File: src/rtl/clk_enable_monitor_pkg.sv
// Shared types for the clk_enable monitor.
//   state_t      : monitor FSM state (IDLE -> SYNC -> LOCKED, FAULT is sticky)
//   fault_code_t : reason reported while in FAULT
package clk_enable_pkg;

    typedef enum logic [1:0] {
        IDLE   = 2'd0,
        SYNC   = 2'd1,
        LOCKED = 2'd2,
        FAULT  = 2'd3
    } state_t;

    typedef enum logic [1:0] {
        FC_NONE  = 2'd0,  // no fault
        FC_RUN   = 2'd1,  // completed run was not HALF_PERIOD long
        FC_COMPL = 2'd2,  // clk_enable == clk_enable_n at a sample
        FC_STUCK = 2'd3   // run reached HALF_PERIOD without an edge
    } fault_code_t;

endpackage

File: src/rtl/clk_enable_monitor_if.sv
// Bus between the clk_divider enable pair / stage controller and the monitor.
//   master : drives clk_enable, clk_enable_n, clear_fault; reads status
//   slave  : the monitor; reads the enable pair, drives strobes and status
interface clk_enable_monitor_if
    import clk_enable_pkg::*;
#(
    parameter int CNT_W = 8,
    parameter int PER_W = 16
);
    logic             clk_enable;
    logic             clk_enable_n;
    logic             clear_fault;
    logic             rise_strobe;
    logic             fall_strobe;
    logic             locked;
    logic             fault;
    fault_code_t      fault_code;
    logic [CNT_W-1:0] phase_cnt;
    logic [PER_W-1:0] period_cnt;

    modport master (
        output clk_enable, clk_enable_n, clear_fault,
        input  rise_strobe, fall_strobe, locked, fault, fault_code,
               phase_cnt, period_cnt
    );

    modport slave (
        input  clk_enable, clk_enable_n, clear_fault,
        output rise_strobe, fall_strobe, locked, fault, fault_code,
               phase_cnt, period_cnt
    );
endinterface

File: src/rtl/clk_enable_monitor_edge_detect.sv
// Edge detector and run-length counter for the sampled enable.
//   clk, reset   : clock, async active-high reset
//   en_i         : clk_enable as sampled this cycle
//   clr_run_i    : force run length to 0 (used when leaving FAULT)
//   rise_o/fall_o/edge_o : combinational edge flags versus the previous sample
//   run_len_o    : length of the run in progress before this sample
//                  (equals the completed run length when edge_o is high)
module enable_edge_detect #(
    parameter int CNT_W = 8
) (
    input  logic             clk,
    input  logic             reset,
    input  logic             en_i,
    input  logic             clr_run_i,
    output logic             rise_o,
    output logic             fall_o,
    output logic             edge_o,
    output logic [CNT_W-1:0] run_len_o
);
    logic             en_q;
    logic [CNT_W-1:0] run_q, run_d;

    assign rise_o    = en_i & ~en_q;
    assign fall_o    = ~en_i & en_q;
    assign edge_o    = en_i ^ en_q;
    assign run_len_o = run_q;

    always_comb begin
        run_d = run_q;
        if (clr_run_i)
            run_d = '0;
        else if (edge_o)
            run_d = CNT_W'(1);
        else if (run_q != '1)
            run_d = run_q + CNT_W'(1);
    end

    // en_q keeps tracking through every state, including the clear cycle.
    always_ff @(posedge clk or posedge reset) begin
        if (reset) begin
            en_q  <= 1'b0;
            run_q <= '0;
        end else begin
            en_q  <= en_i;
            run_q <= run_d;
        end
    end
endmodule

File: src/rtl/clk_enable_monitor.sv
// clk_enable monitor: turns the divider's enable pair into rise/fall strobes,
// tracks phase and completed periods, and latches a sticky fault when the
// pair stops matching the programmed HALF_PERIOD cadence.
//   clk, reset : clock, async active-high reset
//   bus        : slave side of clk_enable_monitor_if
//                in : clk_enable, clk_enable_n, clear_fault
//                out: rise_strobe, fall_strobe, locked, fault, fault_code,
//                     phase_cnt, period_cnt (all registered)
module clk_enable_monitor
    import clk_enable_pkg::*;
#(
    parameter int HALF_PERIOD = 4,
    parameter int LOCK_COUNT  = 2,
    parameter int CNT_W       = 8,
    parameter int PER_W       = 16
) (
    input  logic                 clk,
    input  logic                 reset,
    clk_enable_monitor_if.slave  bus
);
    localparam int              GW        = $clog2(2*LOCK_COUNT + 1);
    localparam logic [CNT_W-1:0] HP        = CNT_W'(HALF_PERIOD);
    localparam logic [GW-1:0]    GOOD_LAST = GW'(2*LOCK_COUNT - 1);

    state_t           state_q;
    logic [GW-1:0]    good_q;
    logic             rise_q, fall_q, locked_q, fault_q;
    fault_code_t      code_q;
    logic [CNT_W-1:0] phase_q;
    logic [PER_W-1:0] period_q;

    logic             rise, fall, is_edge;
    logic [CNT_W-1:0] run_len;
    logic             compl_err, good_run, clr_run;

    assign compl_err = (bus.clk_enable == bus.clk_enable_n);
    // On an edge this is the completed run; without an edge, a run that has
    // already reached HALF_PERIOD is about to overrun.
    assign good_run  = (run_len == HP);
    assign clr_run   = (state_q == FAULT) && bus.clear_fault;

    enable_edge_detect #(.CNT_W(CNT_W)) u_edge (
        .clk       (clk),
        .reset     (reset),
        .en_i      (bus.clk_enable),
        .clr_run_i (clr_run),
        .rise_o    (rise),
        .fall_o    (fall),
        .edge_o    (is_edge),
        .run_len_o (run_len)
    );

    always_ff @(posedge clk or posedge reset) begin
        if (reset) begin
            state_q  <= IDLE;
            good_q   <= '0;
            rise_q   <= 1'b0;
            fall_q   <= 1'b0;
            locked_q <= 1'b0;
            fault_q  <= 1'b0;
            code_q   <= FC_NONE;
            phase_q  <= '0;
            period_q <= '0;
        end else begin
            rise_q <= 1'b0;
            fall_q <= 1'b0;
            unique case (state_q)
                IDLE: begin
                    if (is_edge) begin
                        state_q <= SYNC;
                        good_q  <= '0;
                    end
                end
                SYNC: begin
                    if (compl_err) begin
                        good_q <= '0;
                    end else if (is_edge) begin
                        if (!good_run) begin
                            good_q <= '0;
                        end else if (good_q == GOOD_LAST) begin
                            state_q  <= LOCKED;
                            locked_q <= 1'b1;
                            good_q   <= '0;
                        end else begin
                            good_q <= good_q + GW'(1);
                        end
                    end
                end
                LOCKED: begin
                    if (compl_err || (is_edge != good_run)) begin
                        // Priority: complement > bad run at edge > stuck.
                        state_q  <= FAULT;
                        locked_q <= 1'b0;
                        fault_q  <= 1'b1;
                        code_q   <= compl_err ? FC_COMPL :
                                    (is_edge  ? FC_RUN : FC_STUCK);
                    end else begin
                        rise_q <= rise;
                        fall_q <= fall;
                        if (rise) begin
                            phase_q  <= '0;
                            period_q <= period_q + PER_W'(1);
                        end else if (phase_q != '1) begin
                            phase_q <= phase_q + CNT_W'(1);
                        end
                    end
                end
                FAULT: begin
                    if (bus.clear_fault) begin
                        state_q <= IDLE;
                        fault_q <= 1'b0;
                        code_q  <= FC_NONE;
                    end
                end
                default: state_q <= IDLE;
            endcase
        end
    end

    assign bus.rise_strobe = rise_q;
    assign bus.fall_strobe = fall_q;
    assign bus.locked      = locked_q;
    assign bus.fault       = fault_q;
    assign bus.fault_code  = code_q;
    assign bus.phase_cnt   = phase_q;
    assign bus.period_cnt  = period_q;
endmodule
File: src/flat_wrapper.sv
// flat-port wrapper written by rule: the top's interface ports become plain ports
module clk_enable_monitor_flat import clk_enable_pkg::*;
#(
    parameter int HALF_PERIOD = 4,
    parameter int LOCK_COUNT  = 2,
    parameter int CNT_W       = 8,
    parameter int PER_W       = 16
)
  (clk, reset, bus_clk_enable, bus_clk_enable_n, bus_clear_fault, bus_rise_strobe, bus_fall_strobe, bus_locked, bus_fault, bus_fault_code, bus_phase_cnt, bus_period_cnt);
  clk_enable_monitor_if #(.CNT_W(CNT_W), .PER_W(PER_W)) bus_i ();
  input  logic clk;
  input  logic reset;
  input wire logic [$bits(bus_i.clk_enable)-1:0] bus_clk_enable;
  input wire logic [$bits(bus_i.clk_enable_n)-1:0] bus_clk_enable_n;
  input wire logic [$bits(bus_i.clear_fault)-1:0] bus_clear_fault;
  output wire logic [$bits(bus_i.rise_strobe)-1:0] bus_rise_strobe;
  output wire logic [$bits(bus_i.fall_strobe)-1:0] bus_fall_strobe;
  output wire logic [$bits(bus_i.locked)-1:0] bus_locked;
  output wire logic [$bits(bus_i.fault)-1:0] bus_fault;
  output wire logic [$bits(bus_i.fault_code)-1:0] bus_fault_code;
  output wire logic [$bits(bus_i.phase_cnt)-1:0] bus_phase_cnt;
  output wire logic [$bits(bus_i.period_cnt)-1:0] bus_period_cnt;
  assign bus_i.clk_enable = bus_clk_enable;
  assign bus_i.clk_enable_n = bus_clk_enable_n;
  assign bus_i.clear_fault = bus_clear_fault;
  assign bus_rise_strobe = bus_i.rise_strobe;
  assign bus_fall_strobe = bus_i.fall_strobe;
  assign bus_locked = bus_i.locked;
  assign bus_fault = bus_i.fault;
  assign bus_fault_code = bus_i.fault_code;
  assign bus_phase_cnt = bus_i.phase_cnt;
  assign bus_period_cnt = bus_i.period_cnt;
  clk_enable_monitor #(.HALF_PERIOD(HALF_PERIOD), .LOCK_COUNT(LOCK_COUNT), .CNT_W(CNT_W), .PER_W(PER_W)) u_core (.clk(clk), .reset(reset), .bus(bus_i));
endmodule
File: config.mk
export PLATFORM = asap7
export DESIGN_NAME = clk_enable_monitor_flat
export DESIGN_NICKNAME = d
export VERILOG_FILES = /design/src/rtl/clk_enable_monitor_pkg.sv /design/src/rtl/clk_enable_monitor_if.sv /design/src/rtl/clk_enable_monitor_edge_detect.sv /design/src/rtl/clk_enable_monitor.sv /design/src/flat_wrapper.sv
export SDC_FILE = /design/constraint.sdc
export NUM_CORES = 1
export LEC_CHECK = 0
export ABC_AREA = 1
export BUFFER_PORTS_ARGS = -buffer_cell BUFx2_ASAP7_75t_R
export CORE_MARGIN = 1
export CORE_UTILIZATION = 40
export CORNER = BC
export CTS_CLUSTER_DIAMETER = 8
export DETAILED_ROUTE_END_ITERATION = 10
export GPL_TIMING_DRIVEN = 0
export PLACE_DENSITY = 0.64
export SYNTH_ARGS = -nofsm -noshare
export SYNTH_HDL_FRONTEND = slang
export SYNTH_SLANG_ARGS = --single-unit
File: constraint.sdc
# times in ps, capacitances in fF
create_clock -name clk -period 524 [get_ports clk]
set_input_delay 0 -clock clk [delete_from_list [all_inputs] [get_ports clk]]
set_output_delay 0 -clock clk [all_outputs]
set_load 10 [all_outputs]
==> results of run 1 <==
worst register-to-register path, delay by kind of cell, from the launching register on:
family          cells  stage delay, ps
flops               1              62
simple gates        3             109
compound gates      1              12
buf+inv             1              27
cells by family (layout without fill, tap and decap cells):
family | after synthesis | in the layout | share of synthesized area
xor+xnor | 13 | 13 | 0.0506
other cells | 1 | 44 | 0.00106
flops | 44 | 44 | 0.405
compound gates | 51 | 51 | 0.138
buf+inv | 68 | 123 | 0.0804
simple gates | 134 | 134 | 0.325
timing repair:
action,in CTS,in global routing
hold buffers,8,4
hold endpoints to repair,10,14
setup buffers,0,0
layout make-up:
type | count | area (um2) | share of cell area
sequential | 44 | 16.7 | 0.336
multi-input combinational | 198 | 21.1 | 0.426
clock buffer | 7 | 0.671 | 0.0135
buffer | 4 | 0.452 | 0.00910
timing repair buffer | 48 | 3.76 | 0.0758
inverter | 64 | 2.86 | 0.0576
tie | 44 | 1.92 | 0.0388
tap | 74 | 2.16 | 0.0435
registers in the layout, summed over array words and instances, names as in the netlist:
name	cells
u_core.bus.locked	1
u_core.bus.fault_code	2
u_core.state_q	2
u_core.bus.phase_cnt	8
u_core.u_edge.en_q	1
u_core.bus.rise_strobe	1
u_core.u_edge.run_len_o	8
u_core.bus.fault	1
u_core.bus.period_cnt	16
u_core.bus.fall_strobe	1
u_core.good_q	3
through the flow:
step	instance area, um2	setup WS [ps]
5_1_grt	49.6	290
3_5_place_dp	47.7	306
3_3_place_gp	47.7	306
6_report	49.6	302
2_1_floorplan	43.1	325
4_1_cts	48.9	301
report_power, final:
part | internal, mW | switching (mW)
Sequential | 0.149 | 0.0308
Clock | 0.0283 | 0.0410
Combinational | 0.0990 | 0.213
Total | 0.276 | 0.285
cell usage after synthesis:
master / n
INVx1: 61
NOR2x1: 51
DFFASRHQNx1: 44
NAND2x1: 38
AOI21x1: 18
OAI21x1: 14
AND3x1: 12
NAND3x1: 11
XOR2x2: 11
AND2x2: 9
OA21x2: 9
AO21x1: 8
NOR3x1: 3
AND4x1: 2
BUFx6f: 2
INVx2: 2
NAND3x2: 2
NOR2x2: 2
OR4x1: 2
XNOR2x2: 2
AOI211x1: 1
AOI22x1: 1
BUFx2: 1
BUFx3: 1
INVx3: 1
NAND2x2: 1
OR3x1: 1
TIEHIx1: 1
worst paths after layout:
kind / start / cells after the start / to / slack, ps
setup / recovery: u_core.state_q[0]$_DFFE_PP0P_ / 5 / u_core.bus.period_cnt[13]$_DFFE_PP0P_ / 302
hold / removal: bus_clk_enable_n / 5 / u_core.bus.fault_code[0]$_DFFE_PP0P_ / 6
setup reg to reg: u_core.state_q[0]$_DFFE_PP0P_ / 5 / u_core.bus.period_cnt[13]$_DFFE_PP0P_ / 302
hold reg to reg: u_core.bus.locked$_DFFE_PP0P_ / 1 / u_core.bus.locked$_DFFE_PP0P_ / 39
max in group asynchronous: reset / 7 / u_core.bus.fall_strobe$_DFF_PP0_ / 442
min in group asynchronous: reset / 5 / u_core.u_edge.run_len_o[3]$_DFFE_PP0P_ / 10
per-layer routing:
layer	global-route usage	wire length (um)	vias to the layer above
M7	0	0	-
M6	0	0	0
M5	0.0183	24	0
M4	0.0175	35	27
M3	0.125	354	72
M2	0.137	278	1508
M1	-	-	1102
==> metrics, run 1 <==
Area contributors post-synth DFFASRHQNx1 41%, NOR2x1 11%, NAND2x1 8.1%, INVx1 6.5%, AOI21x1 5.1%; Antenna Nets Post-Route 0; Core Util, Final 0.492; Core Rows 37; Bufs and invs on worst path 1; die width 12.1 um; Setup TNS 0 ps; max-slew violations 0; CP Class flop to flop; worst-path cell chain INVx1 > NOR2x2 > NAND2x1 > NOR2x1 > AOI21x1; Port Buffers 34; Root Driver BUFx2; commonest cells after routing, fill and taps aside 61 x INVx1, 53 x BUFx2, 51 x NOR2x1; Worst EP required 553 ps; Area Overhead vs Synth 20.6%; Worst Setup End Kind flop; H-tree levels 2; Slew @ Worst Pin 90.2 ps; first-pass GRT wire length 1190 um; ant diodes 0; most common cell after layout, fill and taps aside INVx1; Tmin final 222 ps; die height 12.1 um; RSZ-0062 raised after global routing no; Slew Limit Headroom 0.718; clock latency on the worst-skew pair 41 ps; Seq/Total Area, Yosys 0.405; initial DRC count 45; Max-Cap Viols 0; die area 148 um2; WP data arrival 251 ps; Clk pin slew, worst setup/hold paths 28 ps; leakage 25.8 nW; area leader, netlist DFFASRHQNx1; Tcrit/Tclk final 0.424; CP max stage delay 62 ps; remaining global-route overflow 0; detailed-route wire length 692 um; initial core utilization 0.408; number of buffers created by CTS 5; Placed Cells 462; Top Ports 35; Max Fclk 4500 MHz; syn avg cell area 0.132 um2; CP top delay family simple AND/OR/NAND/NOR gates; run status complete, no violations; Synth Instances 311; power density over cell area 11300 nW/um2; post-synth cell types 28; vias post-DR 2709; final RePlAce weighted congestion 0.538; HPWL after DPL 517 um; Vias/cell 5.61; fraction of layout cells with a size suffix above 1 0.240; vias in the first global route 2647; # fillers 574; Synth top area share 0.405; cts repair resizes 0; slowest cell on the critical path DFFASRHQNx1; Worst setup SP type flop; clk buf depth 2; CP Max Fanout 10; GR Util All Layers 0.0608; PnR Total Power 0.561 mW; Max VDD drop 2.93 mV; Seq cells post-synth 44; # DRC 0; post-synthesis cell area 41.2 um2; Post-Layout Cell Count 483; largest net degree at the start of global routing 45; Core ar. 101 um2; clk sinks 44; router iterations before antenna repair 3; Hold Crit Class input port to flop; WHS 6.07 ps; DR WL/cell 1.43 um; Hold Violations, Final 0; Final Skew 4.68 ps; Ys Warns 1; final setup fails 0; CTS tree done; fin nets 414
Note: power is estimated with default switching activity, not from simulation.
==> inputs of run 2 (changes only) <==
- ABC_AREA: 1 -> 0
- clock period: 524 -> 230 ps (I/O delays scaled with it)
==> metrics, run 2 <==
initial DRC count 89; Clk pin slew, worst setup/hold paths 29 ps; CTS tree done; CP max stage delay 55 ps; global routing usage on M4 0.0179; RSZ-0062 raised after global routing no; ant diodes 0; die area 133 um2; run status complete, no violations; M2 usage 0.159; busiest grt layer M2; ys async rst share 1.00; Core Util, Final 0.517; Worst EP required 256 ps; switching fraction of total power 0.336; router iterations before antenna repair 3; combinational share of power 0.225; vias in the first global route 2366; post-synth cell types 34; reg2reg end u_core.bus.period_cnt[12]$_DFFE_PP0P_; die width 11.5 um; clock power share 0.338; first-pass GRT wire length 1110 um; fraction of layout cells with a size suffix above 1 0.313; leakage 24.0 nW; Root Driver BUFx2; Seq/Total Area, Yosys 0.460; setup slack, reg-to-reg 7 ps; max reg flops 16; NetSw 0.155 mW; WHS 7.39 ps; area leader, netlist DFFASRHQNx1; GR Util All Layers 0.0631; Core Rows 34; # DRC 0; hold path start bus_clk_enable; Main synth FF type DFFASRHQNx1; Sequential Power Share 0.436; clk sinks 44; Bufs and invs on worst path 1; HPWL after DPL 488 um; Seq cells post-synth 44; Top Ports 35; CP top delay family simple AND/OR/NAND/NOR gates; Worst Setup End Kind flop; # fillers 486; CP Max Fanout 10; Tmin final 223 ps; worst hold path depth 5; Hold Crit Endpoint u_core.u_edge.en_q$_DFF_PP0_; max-slew violations 0; P_int 0.306 mW; clk buf depth 2; Worst setup SP type flop; initial core utilization 0.418; Hold Violations, Final 0; Max Fclk 4480 MHz; Max VDD drop 3.39 mV; Port Buffers 34; Vias/cell 6.29; Synth top cells by count 44 x DFFASRHQNx1, 44 x INVx1, 19 x OR3x1; Synth Instances 245; number of buffers created by CTS 5; H-tree levels 2; Slew Limit Headroom 0.858; Tcrit/Tclk final 0.971; final setup fails 0; final RePlAce weighted congestion 0.517; power density over cell area 10300 nW/um2; remaining global-route overflow 0; Area Overhead vs Synth 23.7%; worst-path cell chain AND4x1 > AND4x2 > XNOR2x2 > BUFx4f > OR5x1 > XNOR2x1; Ys Warns 1; Setup TNS 0 ps; CP Class flop to flop; die height 11.5 um; most common cell after layout, fill and taps aside BUFx2; clock latency on the worst-skew pair 40 ps; fin nets 350; Synth top area share 0.460; Max-Cap Viols 0; Core ar. 86.8 um2; reg2reg start u_core.u_edge.run_len_o[7]$_DFFE_PP0P_; Worst Reg-to-Reg Cells 6; syn avg cell area 0.148 um2; Final Skew 4.33 ps; M3 usage 0.114; WP data arrival 249 ps; vias post-DR 2597; Area contributors post-synth DFFASRHQNx1 46%, INVx1 5.3%, XNOR2x1 4.8%, OR3x1 4.6%, XNOR2x2 4.4%; largest net degree at the start of global routing 45; DR WL/cell 1.63 um; Antenna Nets Post-Route 0; Hold Crit Class input port to flop; post-synthesis cell area 36.3 um2; slowest cell on the critical path DFFASRHQNx1; Slew @ Worst Pin 45.6 ps; detailed-route wire length 673 um; commonest cells after routing, fill and taps aside 51 x BUFx2, 44 x INVx1, 44 x DFFASRHQNx1, 44 x TIEHIx1, 19 x OR3x1
## run 2: changes by cell type after synthesis, moves of 11 or more
cell     change
INVx1       -17
NOR2x1      -43
NAND3x1     -11
AOI21x1     -13
NAND2x1     -36
OR3x1       +18
## run 2: logic make-up after synthesis
family / count (synthesis) / synth area share
xor+xnor: 23 / 0.106
buf+inv: 54 / 0.0832
flops: 44 / 0.460
other cells: 1 / 0.00121
compound gates: 44 / 0.137
simple gates: 79 / 0.213
## run 2: final cells by class
| type | instances | area (um2) | share of cell area |
|---|---|---|---|
| plain buffers | 9 | 1.05 | 0.0234 |
| inverters | 45 | 2.00 | 0.0445 |
| well taps | 68 | 1.98 | 0.0442 |
| clock buffers | 7 | 0.714 | 0.0159 |
| repair buffers | 50 | 3.97 | 0.0884 |
| multi-input cells | 146 | 16.5 | 0.369 |
| flip-flops and latches | 44 | 16.7 | 0.372 |
| tie cells | 44 | 1.92 | 0.0429 |
## run 2: worst max path at each step
stage                                           startpoint                                    end  slack [ps]  cells past startpoint
detailed placement  u_core.u_edge.run_len_o[4]$_DFFE_PP0P_   u_core.bus.period_cnt[7]$_DFFE_PP0P_           4                      6
CTS                 u_core.u_edge.run_len_o[7]$_DFFE_PP0P_  u_core.bus.period_cnt[12]$_DFFE_PP0P_           3                      6
global placement    u_core.u_edge.run_len_o[5]$_DFFE_PP0P_   u_core.bus.period_cnt[7]$_DFFE_PP0P_           4                      6
floorplan           u_core.u_edge.run_len_o[4]$_DFFE_PP0P_   u_core.bus.period_cnt[7]$_DFFE_PP0P_          14                      6
finish              u_core.u_edge.run_len_o[7]$_DFFE_PP0P_  u_core.bus.period_cnt[12]$_DFFE_PP0P_           7                      6
global route        u_core.u_edge.run_len_o[7]$_DFFE_PP0P_  u_core.bus.period_cnt[12]$_DFFE_PP0P_         0.9                      6
## run 2: tightest hold or removal path, stage by stage
cell and delay (ps):
BUFx2 10, BUFx2 12, BUFx2 12, BUFx2 14, BUFx2 13
## run 2: power groups by stage
| stage | clock network [mW] | logic, mW | registers (mW) |
|---|---|---|---|
| detailed placement | 0 | 0.0929 | 0.208 |
| CTS | 0.159 | 0.0951 | 0.202 |
| finish | 0.156 | 0.104 | 0.201 |
| global placement | 0 | 0.0927 | 0.208 |
| global route | 0.167 | 0.109 | 0.202 |
| floorplan | 0 | 0.0806 | 0.207 |
## run 2: through the flow
stage	instances	area (um2)	total power, mW	setup slack, ps
6_report	413	44.9	0.461	6.64
5_1_grt	413	44.9	0.477	0.856
4_1_cts	405	43.9	0.456	2.59
3_5_place_dp	390	42.6	0.300	3.59
3_3_place_gp	390	42.6	0.301	3.65
2_1_floorplan	288	38.2	0.287	14.1
## run 2: metal layers
metal | vias to the layer above | routed length, um
M1 | 975 | -
M2 | 1469 | 275
M3 | 130 | 324
M4 | 23 | 49
M5 | 0 | 24
M6 | 0 | 0
M7 | - | 0
## run 2: what timing repair did
| action | in CTS | in global routing |
|---|---|---|
| resized for setup | 0 | 2 |
| setup buffers | 2 | 2 |
| pin swaps | 0 | 1 |
| endpoints found under the hold margin | 3 | 11 |
| endpoints found under the setup margin | 3 | 7 |
| hold buffers | 6 | 4 |
==> inputs of run 3 (changes only) <==
--- a/config.mk
+++ b/config.mk
@@ -8,3 +8,2 @@
 export ABC_AREA = 0
-export BUFFER_PORTS_ARGS = -buffer_cell BUFx2_ASAP7_75t_R
 export CORE_MARGIN = 1
@@ -14,4 +13,5 @@
 export DETAILED_ROUTE_END_ITERATION = 10
+export DONT_BUFFER_PORTS = 1
 export GPL_TIMING_DRIVEN = 0
-export PLACE_DENSITY = 0.64
+export PLACE_DENSITY = 0.61
 export SYNTH_ARGS = -nofsm -noshare
==> constraint.sdc (replaced) <==
# times in ps, capacitances in fF
create_clock -name clk -period 230 [get_ports clk]
set_input_delay 46 -clock clk [delete_from_list [all_inputs] [get_ports clk]]
set_output_delay 46 -clock clk [all_outputs]
set_load 10 [all_outputs]
==> metrics, run 3 (synthesis gave the netlist of run 2 again) <==
GR Util All Layers 0.0626; Cell Area, Placed 40.1 um2; Core ar. 86.8 um2; vias in the first global route 2215; WHS 3.39 ps; Top Ports 35; Setup crit start u_core.u_edge.run_len_o[7]$_DFFE_PP0P_; max reg flops 16; Root Driver BUFx2; router iterations before antenna repair 4; PnR Total Power 0.451 mW; fin nets 310; die area 133 um2; clk sinks 44; Worst EP required 255 ps; Hold Crit Class input port to flop; Final Skew 4.16 ps; fraction of layout cells with a size suffix above 1 0.223; final setup fails 0; clk buf depth 2; Core Rows 34; Max-Cap Viols 0; setup slack, reg-to-reg 5 ps; power density over cell area 10700 nW/um2; CP Max Fanout 10; final setup margin 5.18 ps; leakage 21.6 nW; vias post-DR 2367; final RePlAce weighted congestion 0.502; clock latency on the worst-skew pair 40 ps; routed wl M3 309 um; ant diodes 0; Worst Setup End Kind flop; # DRC 0; first-pass GRT wire length 1080 um; die height 11.5 um; max-slew violations 0; post-route cell area 42.0 um2; remaining global-route overflow 0; Max Fclk 4450 MHz; CP Class flop to flop; WP data arrival 250 ps; CTS tree done; H-tree levels 2; die width 11.5 um; Tmin final 225 ps; HPWL after DPL 488 um; detailed-route wire length 664 um; Port Buffers 0; M2 WL 274 um; Tcrit/Tclk final 0.977; RSZ-0062 raised after global routing no; Area Overhead vs Synth 15.8%; DR WL/cell 1.78 um; initial DRC count 57; commonest cells after routing, fill and taps aside 44 x INVx1, 44 x DFFASRHQNx1, 44 x TIEHIx1; dpl ws 0.802 ps; Antenna Nets Post-Route 0; Hold Violations, Final 0; run status complete, no violations; Slew Limit Headroom 0.736; Setup TNS 0 ps; Clk pin slew, worst setup/hold paths 26 ps; reg2reg start u_core.u_edge.run_len_o[7]$_DFFE_PP0P_; hold path start bus_clk_enable; number of buffers created by CTS 5; largest net degree at the start of global routing 45; Max VDD drop 2.98 mV; Slew @ Worst Pin 84.5 ps; initial core utilization 0.418; Vias/cell 6.35; wire length on M4 62 um; Worst setup SP type flop
[run 3: changes by cell type in the layout (fill, tap and decap cells not counted)]
cell,previous run,this run
BUFx4f,2,1
BUFx3,7,10
BUFx6f,2,1
BUFx2,51,10
BUFx12,0,1
BUFx8,2,0
BUFx12f,2,3
[run 3: layer usage]
| metal | GRT usage | part of all wire | vias to the layer above |
|---|---|---|---|
| M2 | 0.154 | 0.41 | 1311 |
| M5 | 0.0127 | 0.024 | 0 |
| M1 | - | - | 901 |
| M6 | 0 | 0 | 0 |
| M3 | 0.120 | 0.47 | 131 |
| M7 | 0 | 0 | - |
| M4 | 0.0212 | 0.093 | 24 |
[run 3: path summary, 6_finish.rpt]
check / end / depth (start not counted)
min reg2reg: u_core.bus.period_cnt[15]$_DFFE_PP0P_ / 1
max: u_core.bus.period_cnt[12]$_DFFE_PP0P_ / 6
min: u_core.u_edge.en_q$_DFF_PP0_ / 1
max in group asynchronous: u_core.u_edge.run_len_o[1]$_DFFE_PP0P_ / 3
min in group asynchronous: u_core.bus.period_cnt[15]$_DFFE_PP0P_ / 2
max reg2reg: u_core.bus.period_cnt[12]$_DFFE_PP0P_ / 6
[run 3: critical path, cell delays in order, from the launching register on]
cell	delay, ps
DFFASRHQNx1	52
AND4x1	27
AND4x2	31
XNOR2x2	31
BUFx3	21
OR5x1	37
XNOR2x1	10
[run 3: what timing repair did]
item	CTS	global route
resized for setup	0	1
hold buffers	1	1
endpoints found under the hold margin	1	2
setup buffers	2	4
endpoints found under the setup margin	4	9
[run 3: final cells by class]
cell class / count / area (um2)
buffer: 9 / 1.02
clock buffer: 7 / 0.671
sequential: 44 / 16.7
multi-input combinational: 146 / 16.5
tap: 68 / 1.98
inverter: 45 / 2.00
fill: 446 / 44.7
tie: 44 / 1.92
timing repair buffer: 10 / 1.20
[run 3: power by group]
group          switching [mW]  internal [mW]
Sequential            0.00748          0.193
Clock                  0.0896         0.0645
Combinational          0.0572         0.0392
Total                   0.154          0.297
[run 3: metrics by stage]
step           std cells   util
6_report             373  0.484
5_1_grt              373  0.484
4_1_cts              366  0.473
3_5_place_dp         356  0.463
3_3_place_gp         356  0.463
2_1_floorplan        288      -
